`src/rtl/shift_led_sequencer_if.sv`:
```
// Control/data bundle between the LED sequencer and its requester/shift-register side.
interface shift_led_sequencer_if #(
   parameter int LED_N = 8
);
   logic             man_req;
   logic             man_d;
   logic             pat_load;
   logic [LED_N-1:0] pattern;
   logic             auto_en;
   logic             sr_ce;
   logic             sr_d;
   logic             busy;
   logic             load_done;
   logic             req_drop;

   modport master (
      output man_req, man_d, pat_load, pattern, auto_en,
      input  sr_ce, sr_d, busy, load_done, req_drop
   );

   modport slave (
      input  man_req, man_d, pat_load, pattern, auto_en,
      output sr_ce, sr_d, busy, load_done, req_drop
   );
endinterface

```
`src/rtl/shift_led_sequencer.sv`:
```
// Drives a serial LED shift register: manual shifts, MSB-first pattern loads and
// periodic rotate-left ticks, keeping a shadow copy of the downstream register.
module shift_led_sequencer #(
   parameter int LED_N  = 8,
   parameter int PERIOD = 1000000
) (
   input logic                  clk,
   input logic                  rst,
   shift_led_sequencer_if.slave bus
);

   localparam int CNT_W = (PERIOD > 1) ? $clog2(PERIOD) : 1;
   localparam int BIT_W = (LED_N > 1) ? $clog2(LED_N) : 1;

   typedef enum logic [1:0] {
      S_IDLE = 2'd0,
      S_LOAD = 2'd1,
      S_RUN  = 2'd2
   } state_t;

   state_t             state_q, state_d;
   logic               sr_ce_q, sr_ce_d;
   logic               sr_d_q, sr_d_d;
   logic               busy_q, busy_d;
   logic               load_done_q, load_done_d;
   logic               req_drop_q, req_drop_d;
   logic [LED_N-1:0]   shadow_q, shadow_d;
   logic [LED_N-1:0]   pat_q, pat_d;
   logic [BIT_W-1:0]   bit_cnt_q, bit_cnt_d;
   logic [CNT_W-1:0]   cnt_q, cnt_d;
   logic               pend_q, pend_d;
   logic [LED_N-1:0]   shadow_nx;
   logic               tick;

   always_comb begin
      state_d     = state_q;
      sr_ce_d     = 1'b0;
      sr_d_d      = 1'b0;
      load_done_d = 1'b0;
      req_drop_d  = 1'b0;
      pat_d       = pat_q;
      bit_cnt_d   = bit_cnt_q;
      cnt_d       = cnt_q;
      pend_d      = pend_q;
      // Register contents after the shift currently on the outputs lands; a tick
      // decided right behind a shift must rotate the post-shift MSB.
      shadow_nx   = sr_ce_q ? {shadow_q[LED_N-2:0], sr_d_q} : shadow_q;
      shadow_d    = shadow_nx;
      tick        = (cnt_q == CNT_W'(PERIOD - 1));

      case (state_q)
         S_IDLE: begin
            if (bus.pat_load) begin
               pat_d      = bus.pattern;
               bit_cnt_d  = '0;
               req_drop_d = bus.man_req;
               state_d    = S_LOAD;
            end else if (bus.man_req) begin
               sr_ce_d = 1'b1;
               sr_d_d  = bus.man_d;
            end else if (bus.auto_en) begin
               cnt_d   = '0;
               pend_d  = 1'b0;
               state_d = S_RUN;
            end
         end

         S_LOAD: begin
            sr_ce_d    = 1'b1;
            sr_d_d     = pat_q[LED_N-1];
            pat_d      = {pat_q[LED_N-2:0], 1'b0};
            bit_cnt_d  = bit_cnt_q + BIT_W'(1);
            req_drop_d = bus.man_req;
            if (bit_cnt_q == BIT_W'(LED_N - 1)) begin
               load_done_d = 1'b1;
               bit_cnt_d   = '0;
               cnt_d       = '0;
               pend_d      = 1'b0;
               state_d     = bus.auto_en ? S_RUN : S_IDLE;
            end
         end

         S_RUN: begin
            if (bus.pat_load) begin
               pat_d      = bus.pattern;
               bit_cnt_d  = '0;
               cnt_d      = '0;
               pend_d     = 1'b0;
               req_drop_d = bus.man_req;
               state_d    = S_LOAD;
            end else if (!bus.auto_en) begin
               cnt_d   = '0;
               pend_d  = 1'b0;
               state_d = S_IDLE;
               if (bus.man_req) begin
                  sr_ce_d = 1'b1;
                  sr_d_d  = bus.man_d;
               end
            end else begin
               cnt_d = tick ? '0 : cnt_q + CNT_W'(1);
               if (bus.man_req) begin
                  sr_ce_d = 1'b1;
                  sr_d_d  = bus.man_d;
                  if (tick) begin
                     pend_d = 1'b1;
                  end
               end else if (pend_q || tick) begin
                  sr_ce_d = 1'b1;
                  sr_d_d  = shadow_nx[LED_N-1];
                  pend_d  = 1'b0;
               end
            end
         end

         default: begin
            state_d = S_IDLE;
         end
      endcase

      busy_d = (state_d == S_LOAD);
   end

   always_ff @(posedge clk) begin
      if (rst) begin
         state_q     <= S_IDLE;
         sr_ce_q     <= 1'b0;
         sr_d_q      <= 1'b0;
         busy_q      <= 1'b0;
         load_done_q <= 1'b0;
         req_drop_q  <= 1'b0;
         shadow_q    <= '0;
         pat_q       <= '0;
         bit_cnt_q   <= '0;
         cnt_q       <= '0;
         pend_q      <= 1'b0;
      end else begin
         state_q     <= state_d;
         sr_ce_q     <= sr_ce_d;
         sr_d_q      <= sr_d_d;
         busy_q      <= busy_d;
         load_done_q <= load_done_d;
         req_drop_q  <= req_drop_d;
         shadow_q    <= shadow_d;
         pat_q       <= pat_d;
         bit_cnt_q   <= bit_cnt_d;
         cnt_q       <= cnt_d;
         pend_q      <= pend_d;
      end
   end

   assign bus.sr_ce     = sr_ce_q;
   assign bus.sr_d      = sr_d_q;
   assign bus.busy      = busy_q;
   assign bus.load_done = load_done_q;
   assign bus.req_drop  = req_drop_q;

endmodule

```
`src/flat_wrapper.sv`:
```
// flat-port wrapper written by rule: the top's interface ports become plain ports
module shift_led_sequencer_flat 
#(
   parameter int LED_N  = 8,
   parameter int PERIOD = 1000000
)
  (clk, rst, bus_man_req, bus_man_d, bus_pat_load, bus_pattern, bus_auto_en, bus_sr_ce, bus_sr_d, bus_busy, bus_load_done, bus_req_drop);
  shift_led_sequencer_if #(.LED_N(LED_N)) bus_i ();
  input logic clk;
  input logic rst;
  input wire logic [$bits(bus_i.man_req)-1:0] bus_man_req;
  input wire logic [$bits(bus_i.man_d)-1:0] bus_man_d;
  input wire logic [$bits(bus_i.pat_load)-1:0] bus_pat_load;
  input wire logic [$bits(bus_i.pattern)-1:0] bus_pattern;
  input wire logic [$bits(bus_i.auto_en)-1:0] bus_auto_en;
  output wire logic [$bits(bus_i.sr_ce)-1:0] bus_sr_ce;
  output wire logic [$bits(bus_i.sr_d)-1:0] bus_sr_d;
  output wire logic [$bits(bus_i.busy)-1:0] bus_busy;
  output wire logic [$bits(bus_i.load_done)-1:0] bus_load_done;
  output wire logic [$bits(bus_i.req_drop)-1:0] bus_req_drop;
  assign bus_i.man_req = bus_man_req;
  assign bus_i.man_d = bus_man_d;
  assign bus_i.pat_load = bus_pat_load;
  assign bus_i.pattern = bus_pattern;
  assign bus_i.auto_en = bus_auto_en;
  assign bus_sr_ce = bus_i.sr_ce;
  assign bus_sr_d = bus_i.sr_d;
  assign bus_busy = bus_i.busy;
  assign bus_load_done = bus_i.load_done;
  assign bus_req_drop = bus_i.req_drop;
  shift_led_sequencer #(.LED_N(LED_N), .PERIOD(PERIOD)) u_core (.clk(clk), .rst(rst), .bus(bus_i));
endmodule
```
`config.mk`:
```
export PLATFORM = asap7
export DESIGN_NAME = shift_led_sequencer_flat
export DESIGN_NICKNAME = d
export VERILOG_FILES = /design/src/rtl/shift_led_sequencer_if.sv /design/src/rtl/shift_led_sequencer.sv /design/src/flat_wrapper.sv
export SDC_FILE = /design/constraint.sdc
export NUM_CORES = 1
export LEC_CHECK = 0
export BUFFER_PORTS_ARGS = -buffer_cell BUFx2_ASAP7_75t_R
export CAP_MARGIN = 10
export CORE_UTILIZATION = 45
export CORNER = TC
export DETAILED_ROUTE_END_ITERATION = 6
export PLACE_DENSITY = 0.67
export SLEW_MARGIN = 20
export SYNTH_ARGS = -nofsm -noshare
export SYNTH_HDL_FRONTEND = slang
export SYNTH_SLANG_ARGS = --single-unit
```
`constraint.sdc`:
```
# times in ps, capacitances in fF
create_clock -name clk -period 270 [get_ports clk]
set_input_delay 54 -clock clk [delete_from_list [all_inputs] [get_ports clk]]
set_output_delay 54 -clock clk [all_outputs]
set_load 2 [all_outputs]
```
`asap7_excerpts/config.mk`:
```
# Excerpt of asap7/config.mk
# A value set with ?= is a default, which the design's own settings replace.
export DONT_USE_CELLS          = *x1p*_ASAP7* *xp*_ASAP7*
export DONT_USE_CELLS          += SDF* ICG*
export IO_PLACER_H             ?= M4
export IO_PLACER_V             ?= M5
export MIN_ROUTING_LAYER       ?= M2
export MIN_CLK_ROUTING_LAYER   ?= M4
export MAX_ROUTING_LAYER       ?= M7
```
`asap7_excerpts/tech.lef`:
```
# Excerpt of asap7/lef/asap7_tech_1x_201209.lef
LAYER M1
  TYPE ROUTING ;
  DIRECTION VERTICAL ;
  PITCH 0.036 ;
  WIDTH 0.018 ;
END M1
LAYER M2
  TYPE ROUTING ;
  DIRECTION HORIZONTAL ;
  WIDTH 0.018 ;
  PITCH 0.045 0.036 ;
END M2
LAYER M3
  TYPE ROUTING ;
  DIRECTION VERTICAL ;
  PITCH 0.036 ;
  WIDTH 0.018 ;
END M3
LAYER M4
  TYPE ROUTING ;
  DIRECTION HORIZONTAL ;
  PITCH 0.048 ;
  WIDTH 0.024 ;
END M4
LAYER M5
  TYPE ROUTING ;
  DIRECTION VERTICAL ;
  PITCH 0.048 ;
  WIDTH 0.024 ;
END M5
LAYER M6
  TYPE ROUTING ;
  DIRECTION HORIZONTAL ;
  PITCH 0.064 ;
  WIDTH 0.032 ;
END M6
LAYER M7
  TYPE ROUTING ;
  DIRECTION VERTICAL ;
  PITCH 0.064 ;
  WIDTH 0.032 ;
  TYPE ROUTING ;
  DIRECTION VERTICAL ;
END M7
# Excerpt of asap7/lef/asap7sc7p5t_28_R_1x_220121a.lef
SITE asap7sc7p5t
  CLASS CORE ;
  SIZE 0.054 BY 0.270 ;
END asap7sc7p5t
```
`asap7_excerpts/setRC.tcl`:
```
# Excerpt of asap7/setRC.tcl
# Resistance in kohm and capacitance in fF, per um of wire. Final timing uses extracted values instead.
set_layer_rc -layer M2 -resistance 4.62311E-02 -capacitance 1.84542E-01
set_layer_rc -layer M3 -resistance 3.63251E-02 -capacitance 1.53955E-01
set_layer_rc -layer M4 -resistance 2.03083E-02 -capacitance 1.89434E-01
set_layer_rc -layer M5 -resistance 1.93005E-02 -capacitance 1.71593E-01
set_layer_rc -layer M6 -resistance 1.18619E-02 -capacitance 1.76146E-01
set_layer_rc -layer M7 -resistance 1.25311E-02 -capacitance 1.47030E-01
set_wire_rc -signal -resistance 3.23151E-02 -capacitance 1.73323E-01
set_wire_rc -clock -resistance 5.13971E-02 -capacitance 1.44549E-01
```
`asap7_excerpts/cells.lib`:
```
/* An excerpt, not the whole library; the values are those that the flow read. Cells: for some kinds
   of gate, the type with the most instances after synthesis of run 1. Some cells of the worst setup
   path after layout of run 1 are included. Some of that path's arcs have their delay table, with
   only the index points near the path's slews and loads. Of an arc's conditions, only those that
   set its delay on the path are kept. All files have the units and conditions of the first.
   Everything else is left out. */
/* asap7/lib/NLDM/asap7sc7p5t_INVBUF_RVT_TT_nldm_220122.lib.gz */
library (asap7sc7p5t_INVBUF_RVT_TT_nldm_211120) {
  delay_model : table_lookup;
  capacitive_load_unit (1,ff);
  leakage_power_unit : "1pW";
  time_unit : "1ps";
  voltage_unit : "1V";
  nom_temperature : 25;
  nom_voltage : 0.7;
  operating_conditions (PVT_0P7V_25C) {
    process : 1;
    temperature : 25;
    voltage : 0.7;
  }
  lu_table_template (delay_template_7x7_x1) {
    variable_1 : input_net_transition;
    variable_2 : total_output_net_capacitance;
  }
  cell (BUFx6f_ASAP7_75t_R) {
    area : 0.1458;
    pin (Y) {
      direction : output;
      function : "A";
      max_capacitance : 184.32;
      timing () {
        related_pin : "A";
        timing_sense : positive_unate;
        timing_type : combinational;
        cell_fall (delay_template_7x7_x1) {
          index_1 ("5, 10, 20, 40");
          index_2 ("2.88, 5.76");
          values ( \
            "15.8558, 18.1043", \
            "17.6858, 19.9362", \
            "21.2604, 23.4789", \
            "27.2737, 29.6023" \
          );
        }
      }
    }
    pin (A) {
      direction : input;
      capacitance : 1.20287;
    }
  }
  cell (INVx1_ASAP7_75t_R) {
    area : 0.04374;
    leakage_power () {
      value : 51.1588;
    }
    pin (Y) {
      direction : output;
      function : "!A";
      max_capacitance : 46.08;
    }
    pin (A) {
      direction : input;
      capacitance : 0.619928;
    }
  }
}
/* asap7/lib/NLDM/asap7sc7p5t_OA_RVT_TT_nldm_211120.lib.gz */
library (asap7sc7p5t_OA_RVT_TT_nldm_211120) {
  lu_table_template (delay_template_7x7_x1) {
    variable_1 : input_net_transition;
    variable_2 : total_output_net_capacitance;
  }
  cell (OA31x2_ASAP7_75t_R) {
    area : 0.2187;
    pin (Y) {
      direction : output;
      function : "(A1 * B1) + (A2 * B1) + (A3 * B1)";
      max_capacitance : 92.16;
      timing () {
        related_pin : "A1";
        timing_sense : positive_unate;
        timing_type : combinational;
        cell_fall (delay_template_7x7_x1) {
          index_1 ("10, 20");
          index_2 ("1.44, 2.88, 5.76");
          values ( \
            "25.5428, 29.086, 34.9003", \
            "27.5738, 31.1064, 36.925" \
          );
        }
      }
    }
    pin (A1) {
      direction : input;
      capacitance : 0.881756;
    }
    pin (A2) {
      direction : input;
      capacitance : 0.886317;
    }
    pin (A3) {
      direction : input;
      capacitance : 1.06364;
    }
    pin (B1) {
      direction : input;
      capacitance : 0.5018;
    }
  }
  cell (OAI21x1_ASAP7_75t_R) {
    area : 0.11664;
    pin (Y) {
      direction : output;
      function : "(!A1 * !A2) + (!B)";
      max_capacitance : 46.08;
      timing () {
        related_pin : "B";
        timing_sense : negative_unate;
        timing_type : combinational;
        when : "(!A1 * A2)";
        cell_rise (delay_template_7x7_x1) {
          index_1 ("20, 40");
          index_2 ("0.72, 1.44, 2.88");
          values ( \
            "10.0604, 12.2765, 15.8883", \
            "13.3827, 16.5399, 21.5145" \
          );
        }
      }
    }
    pin (A1) {
      direction : input;
      capacitance : 1.1124;
    }
    pin (A2) {
      direction : input;
      capacitance : 0.952497;
    }
    pin (B) {
      direction : input;
      capacitance : 1.25069;
    }
  }
}
/* asap7/lib/NLDM/asap7sc7p5t_SEQ_RVT_TT_nldm_220123.lib */
library (asap7sc7p5t_SEQ_RVT_TT_nldm_220123) {
  lu_table_template (delay_template_7x7) {
    variable_1 : input_net_transition;
    variable_2 : total_output_net_capacitance;
  }
  cell (DFFHQNx1_ASAP7_75t_R) {
    area : 0.2916;
    leakage_power () {
      value : 229.737;
    }
    pin (QN) {
      direction : output;
      function : "IQN";
      max_capacitance : 46.08;
      timing () {
        related_pin : "CLK";
        timing_sense : non_unate;
        timing_type : rising_edge;
        cell_fall (delay_template_7x7) {
          index_1 ("40, 80");
          index_2 ("0.72, 1.44");
          values ( \
            "56.0443, 61.2689", \
            "63.7522, 69.0054" \
          );
        }
      }
    }
    pin (CLK) {
      direction : input;
      capacitance : 0.474736;
    }
    pin (D) {
      direction : input;
      capacitance : 0.558822;
    }
    ff (IQN,IQNN) {
      clocked_on : "CLK";
      next_state : "!D";
    }
  }
}
/* asap7/lib/NLDM/asap7sc7p5t_SIMPLE_RVT_TT_nldm_211120.lib.gz */
library (asap7sc7p5t_SIMPLE_RVT_TT_nldm_211120) {
  lu_table_template (delay_template_7x7_x1) {
    variable_1 : input_net_transition;
    variable_2 : total_output_net_capacitance;
  }
  cell (AND3x1_ASAP7_75t_R) {
    area : 0.08748;
    leakage_power () {
      value : 100.76;
    }
    pin (Y) {
      direction : output;
      function : "(A * B * C)";
      max_capacitance : 46.08;
    }
    pin (A) {
      direction : input;
      capacitance : 0.589755;
    }
    pin (B) {
      direction : input;
      capacitance : 0.553015;
    }
    pin (C) {
      direction : input;
      capacitance : 0.55229;
    }
  }
  cell (NOR2x1_ASAP7_75t_R) {
    area : 0.08748;
    leakage_power () {
      value : 82.0628;
    }
    pin (Y) {
      direction : output;
      function : "(!A * !B)";
      max_capacitance : 46.08;
    }
    pin (A) {
      direction : input;
      capacitance : 1.00136;
    }
    pin (B) {
      direction : input;
      capacitance : 1.01718;
    }
  }
  cell (OR2x2_ASAP7_75t_R) {
    area : 0.08748;
    pin (Y) {
      direction : output;
      function : "(A) + (B)";
      max_capacitance : 92.16;
      timing () {
        related_pin : "A";
        timing_sense : positive_unate;
        timing_type : combinational;
        cell_fall (delay_template_7x7_x1) {
          index_1 ("20, 40");
          index_2 ("1.44, 2.88");
          values ( \
            "27.2694, 30.695", \
            "31.9169, 35.3714" \
          );
        }
      }
    }
    pin (A) {
      direction : input;
      capacitance : 0.506717;
    }
    pin (B) {
      direction : input;
      capacitance : 0.520764;
    }
  }
  cell (OR5x1_ASAP7_75t_R) {
    area : 0.11664;
    pin (Y) {
      direction : output;
      function : "(A) + (B) + (C) + (D) + (E)";
      max_capacitance : 46.08;
      timing () {
        related_pin : "B";
        timing_sense : positive_unate;
        timing_type : combinational;
        cell_fall (delay_template_7x7_x1) {
          index_1 ("10, 20");
          index_2 ("0.72, 1.44");
          values ( \
            "41.3453, 45.8883", \
            "43.4673, 48.015" \
          );
        }
      }
      timing () {
        related_pin : "E";
        timing_sense : positive_unate;
        timing_type : combinational;
        cell_fall (delay_template_7x7_x1) {
          index_1 ("20, 40, 80");
          index_2 ("1.44, 2.88, 5.76");
          values ( \
            "52.9409, 60.2208, 72.0801", \
            "56.1852, 63.4548, 75.3126", \
            "61.1164, 68.4875, 80.4544" \
          );
        }
      }
    }
    pin (A) {
      direction : input;
      capacitance : 0.516661;
    }
    pin (B) {
      direction : input;
      capacitance : 0.469667;
    }
    pin (C) {
      direction : input;
      capacitance : 0.468006;
    }
    pin (D) {
      direction : input;
      capacitance : 0.468636;
    }
    pin (E) {
      direction : input;
      capacitance : 0.505944;
    }
  }
}
```
Cells and area after synthesis of run 1, for the excerpt's cell types
{ "synth_cell_usage": {"columns": ["cell_type", "count", "area_um2"], "rows": [
  ["DFFHQNx1", 46, 13.414],
  ["INVx1", 43, 1.881],
  ["AND3x1", 16, 1.400],
  ["NOR2x1", 16, 1.400],
  ["OR5x1", 9, 1.050],
  ["OAI21x1", 8, 0.933],
  ["OR2x2", 5, 0.437],
  ["OA31x2", 4, 0.875],
  ["BUFx6f", 3, 0.437],
  ["types not in the excerpt (20)", 120, 12.758],
  ["total", 270, 34.584]
]} }

Worst setup path after layout of run 1, arc by arc
With extracted wires. A load is pins plus wire; the timer also models wire resistance, so a delay can differ from the table's value at that load.
{ "layout_launch": {"path_type": "reg-to-reg", "launch_clk_at_ps": 57.6} }
{ "layout_path_arcs": {"columns": ["cell_type", "pins", "edge_in_out", "input_wire_delay_ps", "in_slew_ps", "fanout", "load_cap_fF", "cell_delay_ps"], "rows": [
  ["DFFHQNx1", "CLK -> QN", "rise -> fall", 0.0, 45.9, 2, 1.27, 61.2],
  ["OR5x1", "E -> Y", "fall -> fall", 0.1, 23.4, 4, 2.79, 60.1],
  ["OR2x2", "A -> Y", "fall -> fall", 0.3, 31.7, 2, 1.90, 31.1],
  ["BUFx6f", "A -> Y", "fall -> fall", 0.1, 13.5, 5, 5.33, 20.7],
  ["OA31x2", "A1 -> Y", "fall -> fall", 0.2, 11.0, 2, 1.85, 26.7],
  ["OR5x1", "B -> Y", "fall -> fall", 0.2, 15.1, 1, 1.28, 46.0],
  ["OAI21x1", "B -> Y", "fall -> rise", 0.0, 20.5, 1, 0.61, 9.8]
]} }
{ "layout_path_end": {"arrival_ps": 314.1, "required_ps": 313.5, "path_slack_ps": -0.6} }

==> impl_metrics.yaml, run 1 <==
clocking:
  max-clock-path-buffers: 2
  clk_latency_ps: 59
  clkSlewWorstSetupHoldPaths_ps: 49
  cts_max_level: 2
  cts_tree: "done"
  cts_hold_buf: 0
  cts_buffers: 5
  clock-sinks: 46
  cts_root_buf: "BUFx2"
timing:
  post-route-period-util_pct: 100
  skew_ps: 6.56
  fin_crit_ps: 271
  hold_viol: 0
  rsz0062_at_grt: "yes"
  worst_pin_slew_ps: 57.2
  slew_viol_final: 0
  fmax_mhz: 3700
  setup_slack_ps: -0.595
  setup_violations: 1
  timing.hold.ws_ps: 14.8
  slew_headroom_pct: 82.1
route:
  wl_um: 601
  avgRoutedWirePerCell_um: 1.54
  dr_wl_m4_um: 36
  wl_m2_um: 259
  via_count: 2528
  viasPerCell: 6.48
  ant_nets: 0
  firstDrtPassIters: 4
  first_iter_violations: 40
  drc: 0
  dr_wl_m3_um: 285
layout:
  drive_gt1_share_pct: 38.3
  finish.utilization_pct: 56.0
  fin_area_um2: 42.1
  diodes: 0
  area_growth_pct: 21.7
  fillCellCount: 401
  nets: 339
status:
  status: "finished, violations left"
  violations: "negative setup slack"
floorplanning:
  die_h_um: 10.8
  floorplan.rows: 32
  core_area_um2: 75.1
  start_util_pct: 46.0
  die_area_um2: 116
  die_w_um: 10.8
  boundaryPins: 19
synthesis:
  synthCells: 270
  synth_area_per_cell_um2: 0.128
  ys_ff_latch: 46
  synthTopCellsByCount: "DFFHQNx1 (46), INVx1 (43), AND3x1 (16), NOR2x1 (16), NAND2x1 (15)"
  synth_cell_types: 29
  ys_warn_count: 1
  yosysTopAreaCell: "DFFHQNx1"
  syn_area_um2: 34.6
  ys_async_sr_fraction_pct: 0
  synth.area.top_cells: "DFFHQNx1 (39%), INVx1 (5.4%), OA211x2 (4.7%)"
  yosysTopAreaCellShare_pct: 38.8
  yosysMostFrequentCell: "DFFHQNx1"
  synth_nets: 284
  seq_area_frac_synth_pct: 38.8
  synthFlopType: "DFFHQNx1"
global_routing:
  grt_max_degree: 25
  grt_pass1_wl_um: 1020
  grt_usage_pct: 6.81
  grt_overflow: 0
  first_global_vias: 2397
place:
  placed_cell_area_um2: 40.2
  dp_hpwl_um: 440
  port_buffers: 18
  gp_congestion: 0.553
worst_setup_path:
  worstPathArrival_ps: 314
  crit_type: "reg -> reg"
  reg2reg_depth: 6
  worstSetupEndpointType: "flip-flop"
  critical_path.startpoint_type: "flip-flop"
  r2r_end: "u_core.bus.sr_d$_SDFF_PP0_"
  r2r_slack_ps: -0.6
  worstPathRequired_ps: 313
  rr_startpoint: "u_core.cnt_q[4]$_SDFFE_PP0P_"
  crit_path_max_fanout: 5
power:
  pwr_density_cell_nw_per_um2: 9580
  p_leak_nw: 39.4
  ir_drop_mv: 3.24
flow_run:
  maxCapViolCount: 0
min_path:
  holdPathEnd: "u_core.bus.sr_d$_SDFF_PP0_"
  whs_path_depth: 2
  min-delay-start: "rst"
  worstHoldPathType: "in -> reg"
-- power by group --
| group | internal (mW) | switching (mW) | leakage (nW) |
|---|---|---|---|
| Combinational | 0.0272 | 0.0276 | 28.0 |
| Sequential | 0.209 | 0.00467 | 10.2 |
| Clock | 0.0608 | 0.0737 | 1.31 |
| Total | 0.297 | 0.106 | 39.4 |
-- sequential cells by signal, summed over array words and instances, names as in the netlist --
| register | cells |
|---|---|
| u_core.pend_q | 1 |
| u_core.bus.load_done | 1 |
| u_core.bus.req_drop | 1 |
| u_core.shadow_q | 8 |
| u_core.bit_cnt_q | 3 |
| u_core.pat_q | 8 |
| u_core.bus.sr_ce | 1 |
| u_core.bus.sr_d | 1 |
| u_core.state_q | 2 |
| u_core.cnt_q | 20 |
-- how the worst max path moves through the flow --
stage	endpoint	depth (start not counted)	from
5_1_grt	u_core.bus.sr_d$_SDFF_PP0_	6	u_core.cnt_q[4]$_SDFFE_PP0P_
2_1_floorplan	u_core.cnt_q[5]$_SDFFE_PP0P_	7	u_core.cnt_q[2]$_SDFFE_PP0P_
4_1_cts	u_core.bus.sr_d$_SDFF_PP0_	6	u_core.cnt_q[0]$_SDFFE_PP0P_
3_5_place_dp	u_core.cnt_q[12]$_SDFFE_PP0P_	6	u_core.cnt_q[3]$_SDFFE_PP0P_
3_3_place_gp	u_core.cnt_q[1]$_SDFFE_PP0P_	5	u_core.cnt_q[4]$_SDFFE_PP0P_
6_report	u_core.bus.sr_d$_SDFF_PP0_	6	u_core.cnt_q[4]$_SDFFE_PP0P_
-- cell usage in the layout (no fill, tap or decap), drive strengths merged --
cell     count
AOI21        2
DFFHQN      46
AND3        16
AO22         2
CKINVDC      1
INV         44
AO32         8
AND4         2
OA21        14
OA211       14
AND5         1
OA221        1
OR2          5
AND2         5
NOR2        16
NAND2       15
OR4         10
AOI211       1
AO31         4
OAI21        8
BUF         70
OA33         1
OA31         4
NOR3         4
OR3         14
OR5          9
XNOR2        1
AO21         8
-- per-stage QoR --
step | std cells | power, mW | setup TNS [ps] | setup slack, ps
6_report | 390 | 0.403 | -0.595 | -0.595
3_3_place_gp | 379 | 0.276 | -1.47 | -0.592
4_1_cts | 389 | 0.405 | -2.15 | -2.05
3_5_place_dp | 379 | 0.276 | -8.77 | -3.95
5_1_grt | 390 | 0.414 | -22.2 | -6.17
2_1_floorplan | 270 | 0.262 | -140 | -19.5
-- area by class of cell --
type / count / area (um2) / share of cell area, %
clock buffers: 6 / 0.802 / 1.91
flip-flops and latches: 46 / 13.4 / 31.9
multi-input cells: 165 / 18.1 / 43.0
repair buffers: 64 / 5.60 / 13.3
clock inverters: 2 / 0.423 / 1.00
well taps: 64 / 1.87 / 4.43
inverters: 43 / 1.88 / 4.47
-- layer usage --
layer	vias to the layer above	global-route usage (%)	part of all wire [%]
M1	1060	-	-
M5	0	2.12	3.2
M4	21	1.58	6.0
M2	1361	16.5	43
M3	86	13.1	47
M6	0	0	0
M7	-	0	0
-- critical path: stages (launching register included) --
cell and delay (ps):
DFFHQNx1 61, OR5x1 60, OR2x2 31, BUFx6f 21
OA31x2 27, OR5x1 46, OAI21x1 10
-- kinds of logic (layout without fill, tap and decap cells) --
group,count (synthesis),after routing,synth area share [%]
compound gates,67,67,24.6
xor+xnor,1,1,0.464
buf+inv,59,115,9.44
flops,46,46,38.8
simple gates,97,97,26.7
-- repair_timing --
action                                  in CTS  in global routing
endpoints found under the setup margin       6                  9
gates resized for setup                      4                  2
pin swaps                                    4                  5
setup buffers                                2                  1
Power figures use the tool's default switching activity.
==> inputs of run 2 (changes only) <==
Settings changed: CTS_CLUSTER_DIAMETER from default to 30, PLACE_DENSITY 0.67 to default.
Clock period 270 ps to 261 ps, I/O delays scaled along.
==> impl_metrics.yaml, run 2 (synthesis gave the netlist of run 1 again) <==
status:
  status: "finished, violations left"
  violations: "negative setup slack"
place:
  port_buffers: 18
  dp_hpwl_um: 441
  gp_congestion: 0.534
  placed_cell_area_um2: 40.8
clocking:
  clk_latency_ps: 55
  clkSlewWorstSetupHoldPaths_ps: 40
  cts_root_buf: "BUFx2"
  cts_max_level: 2
  cts_tree: "done"
  cts_buffers: 5
  clock-sinks: 46
  max-clock-path-buffers: 2
  cts_hold_buf: 0
timing:
  worst_pin_slew_ps: 53.5
  post-route-period-util_pct: 104
  tns_ps: -90.9
  slew_viol_final: 0
  skew_ps: 5.23
  fin_crit_ps: 272
  setup_violations: 18
  rsz0062_at_grt: "yes"
  fmax_mhz: 3670
  slew_headroom_pct: 83.3
  setup_slack_ps: -11.2
  hold_viol: 0
worst_setup_path:
  path_cells: "OR5x1, OR2x2, BUFx3, OA31x2, OR5x1, OAI21x1"
  reg2reg_depth: 6
  critical_path.startpoint_type: "flip-flop"
  crit_path_max_fanout: 4
  cp_common_cell: "OR5x1"
  crit_slowest_cell: "DFFHQNx1"
  worstPathArrival_ps: 313
  cpPeakStageDelay_ps: 61
  crit_family: "simple AND/OR/NAND/NOR gates"
  worstSetupEndpointType: "flip-flop"
  worstPathRequired_ps: 301
  path_buf_inv: 1
  crit_type: "reg -> reg"
  worst-path-stages: 6
power:
  pwr_density_cell_nw_per_um2: 8870
  ir_drop_mv: 2.84
  p_leak_nw: 39.9
floorplanning:
  core_area_um2: 75.1
  start_util_pct: 46.0
  boundaryPins: 19
  die_area_um2: 116
  die_h_um: 10.8
  floorplan.rows: 32
  die_w_um: 10.8
layout:
  fin_area_um2: 41.9
  nets: 347
  diodes: 0
  final_cell_mix: "BUFx3 (51), DFFHQNx1 (46), INVx1 (42)"
  fillCellCount: 435
  area_growth_pct: 21.3
  top_register: "u_core.cnt_q"
  drive_gt1_share_pct: 39.9
  largest_reg_flops: 20
  top_regs: "u_core.cnt_q x20, u_core.pat_q x8, u_core.shadow_q x8"
  layout_commonest_cell: "BUFx3"
global_routing:
  grt_pass1_wl_um: 1020
  grt_max_degree: 25
  first_global_vias: 2425
  grt_overflow: 0
  grt_usage_pct: 6.89
route:
  drc: 0
  first_iter_violations: 38
  avgRoutedWirePerCell_um: 1.51
  ant_nets: 0
  via_count: 2531
  firstDrtPassIters: 3
  wl_um: 600
  viasPerCell: 6.38
min_path:
  whs_path_depth: 3
  worstHoldPathType: "in -> reg"
flow_run:
  maxCapViolCount: 0
run 2: changes by cell type in the layout (fill, tap and decap cells not counted), sizes merged:
cell,previous run,this run
BUF,70,78
CKINVDC,1,0
run 2: cell type report:
class	instances	area [um2]	share of cell area (%)
inverter	43	1.91	4.55
sequential	46	13.4	32.0
multi-input combinational	165	18.0	42.9
tap	64	1.87	4.45
timing repair buffer	72	6.21	14.8
clock inverter	1	0.0729	0.174
clock buffer	6	0.481	1.15
run 2: through the flow:
step / setup slack (ps) / utilization [%] / power, mW / hold slack, ps / instances
CTS: -9.76 / 55.6 / 0.374 / 24.2 / 396
global placement: -17.4 / 54.3 / 0.287 / 72.2 / 385
floorplan: -28.5 / - / 0.271 / 54.8 / 270
global route: -15.8 / 55.8 / 0.384 / 21.1 / 397
detailed placement: -19.5 / 54.3 / 0.288 / 73.1 / 385
finish: -11.2 / 55.8 / 0.372 / 25.9 / 397
run 2: tightest hold or removal path, delay by kind of cell:
kind                   cells  cell delay, ps
buffers and inverters      2              34
and+or+nand+nor            1              15
run 2: timing repair:
action                     CTS  global route
gates cloned                 0             0
gates resized for setup      2             2
setup buffers                4             2
setup endpoints to repair   18            20
pin swaps                    8             4
run 2: power by group:
group	internal (mW)	switching, mW
Sequential	0.216	0.00491
Combinational	0.0288	0.0290
Clock	0.0283	0.0646
Total	0.274	0.0985
run 2: path summary, 6_finish.rpt:
kind | start | end | slack [ps]
setup / recovery | u_core.cnt_q[4]$_SDFFE_PP0P_ | u_core.bus.sr_d$_SDFF_PP0_ | -11
hold / removal | bus_man_req | u_core.bus.req_drop$_SDFF_PP0_ | 26
setup reg to reg | u_core.cnt_q[4]$_SDFFE_PP0P_ | u_core.bus.sr_d$_SDFF_PP0_ | -11
hold reg to reg | u_core.pat_q[7]$_SDFFE_PP0P_ | u_core.bus.sr_d$_SDFF_PP0_ | 70
run 2: routing by layer:
metal	vias to the layer above	wire length, um	GRT usage, %
M2	1340	257	16.2
M6	0	0	0
M3	96	286	13.2
M4	19	37	2.01
M7	-	0	0
M1	1076	-	-
M5	0	19	2.16
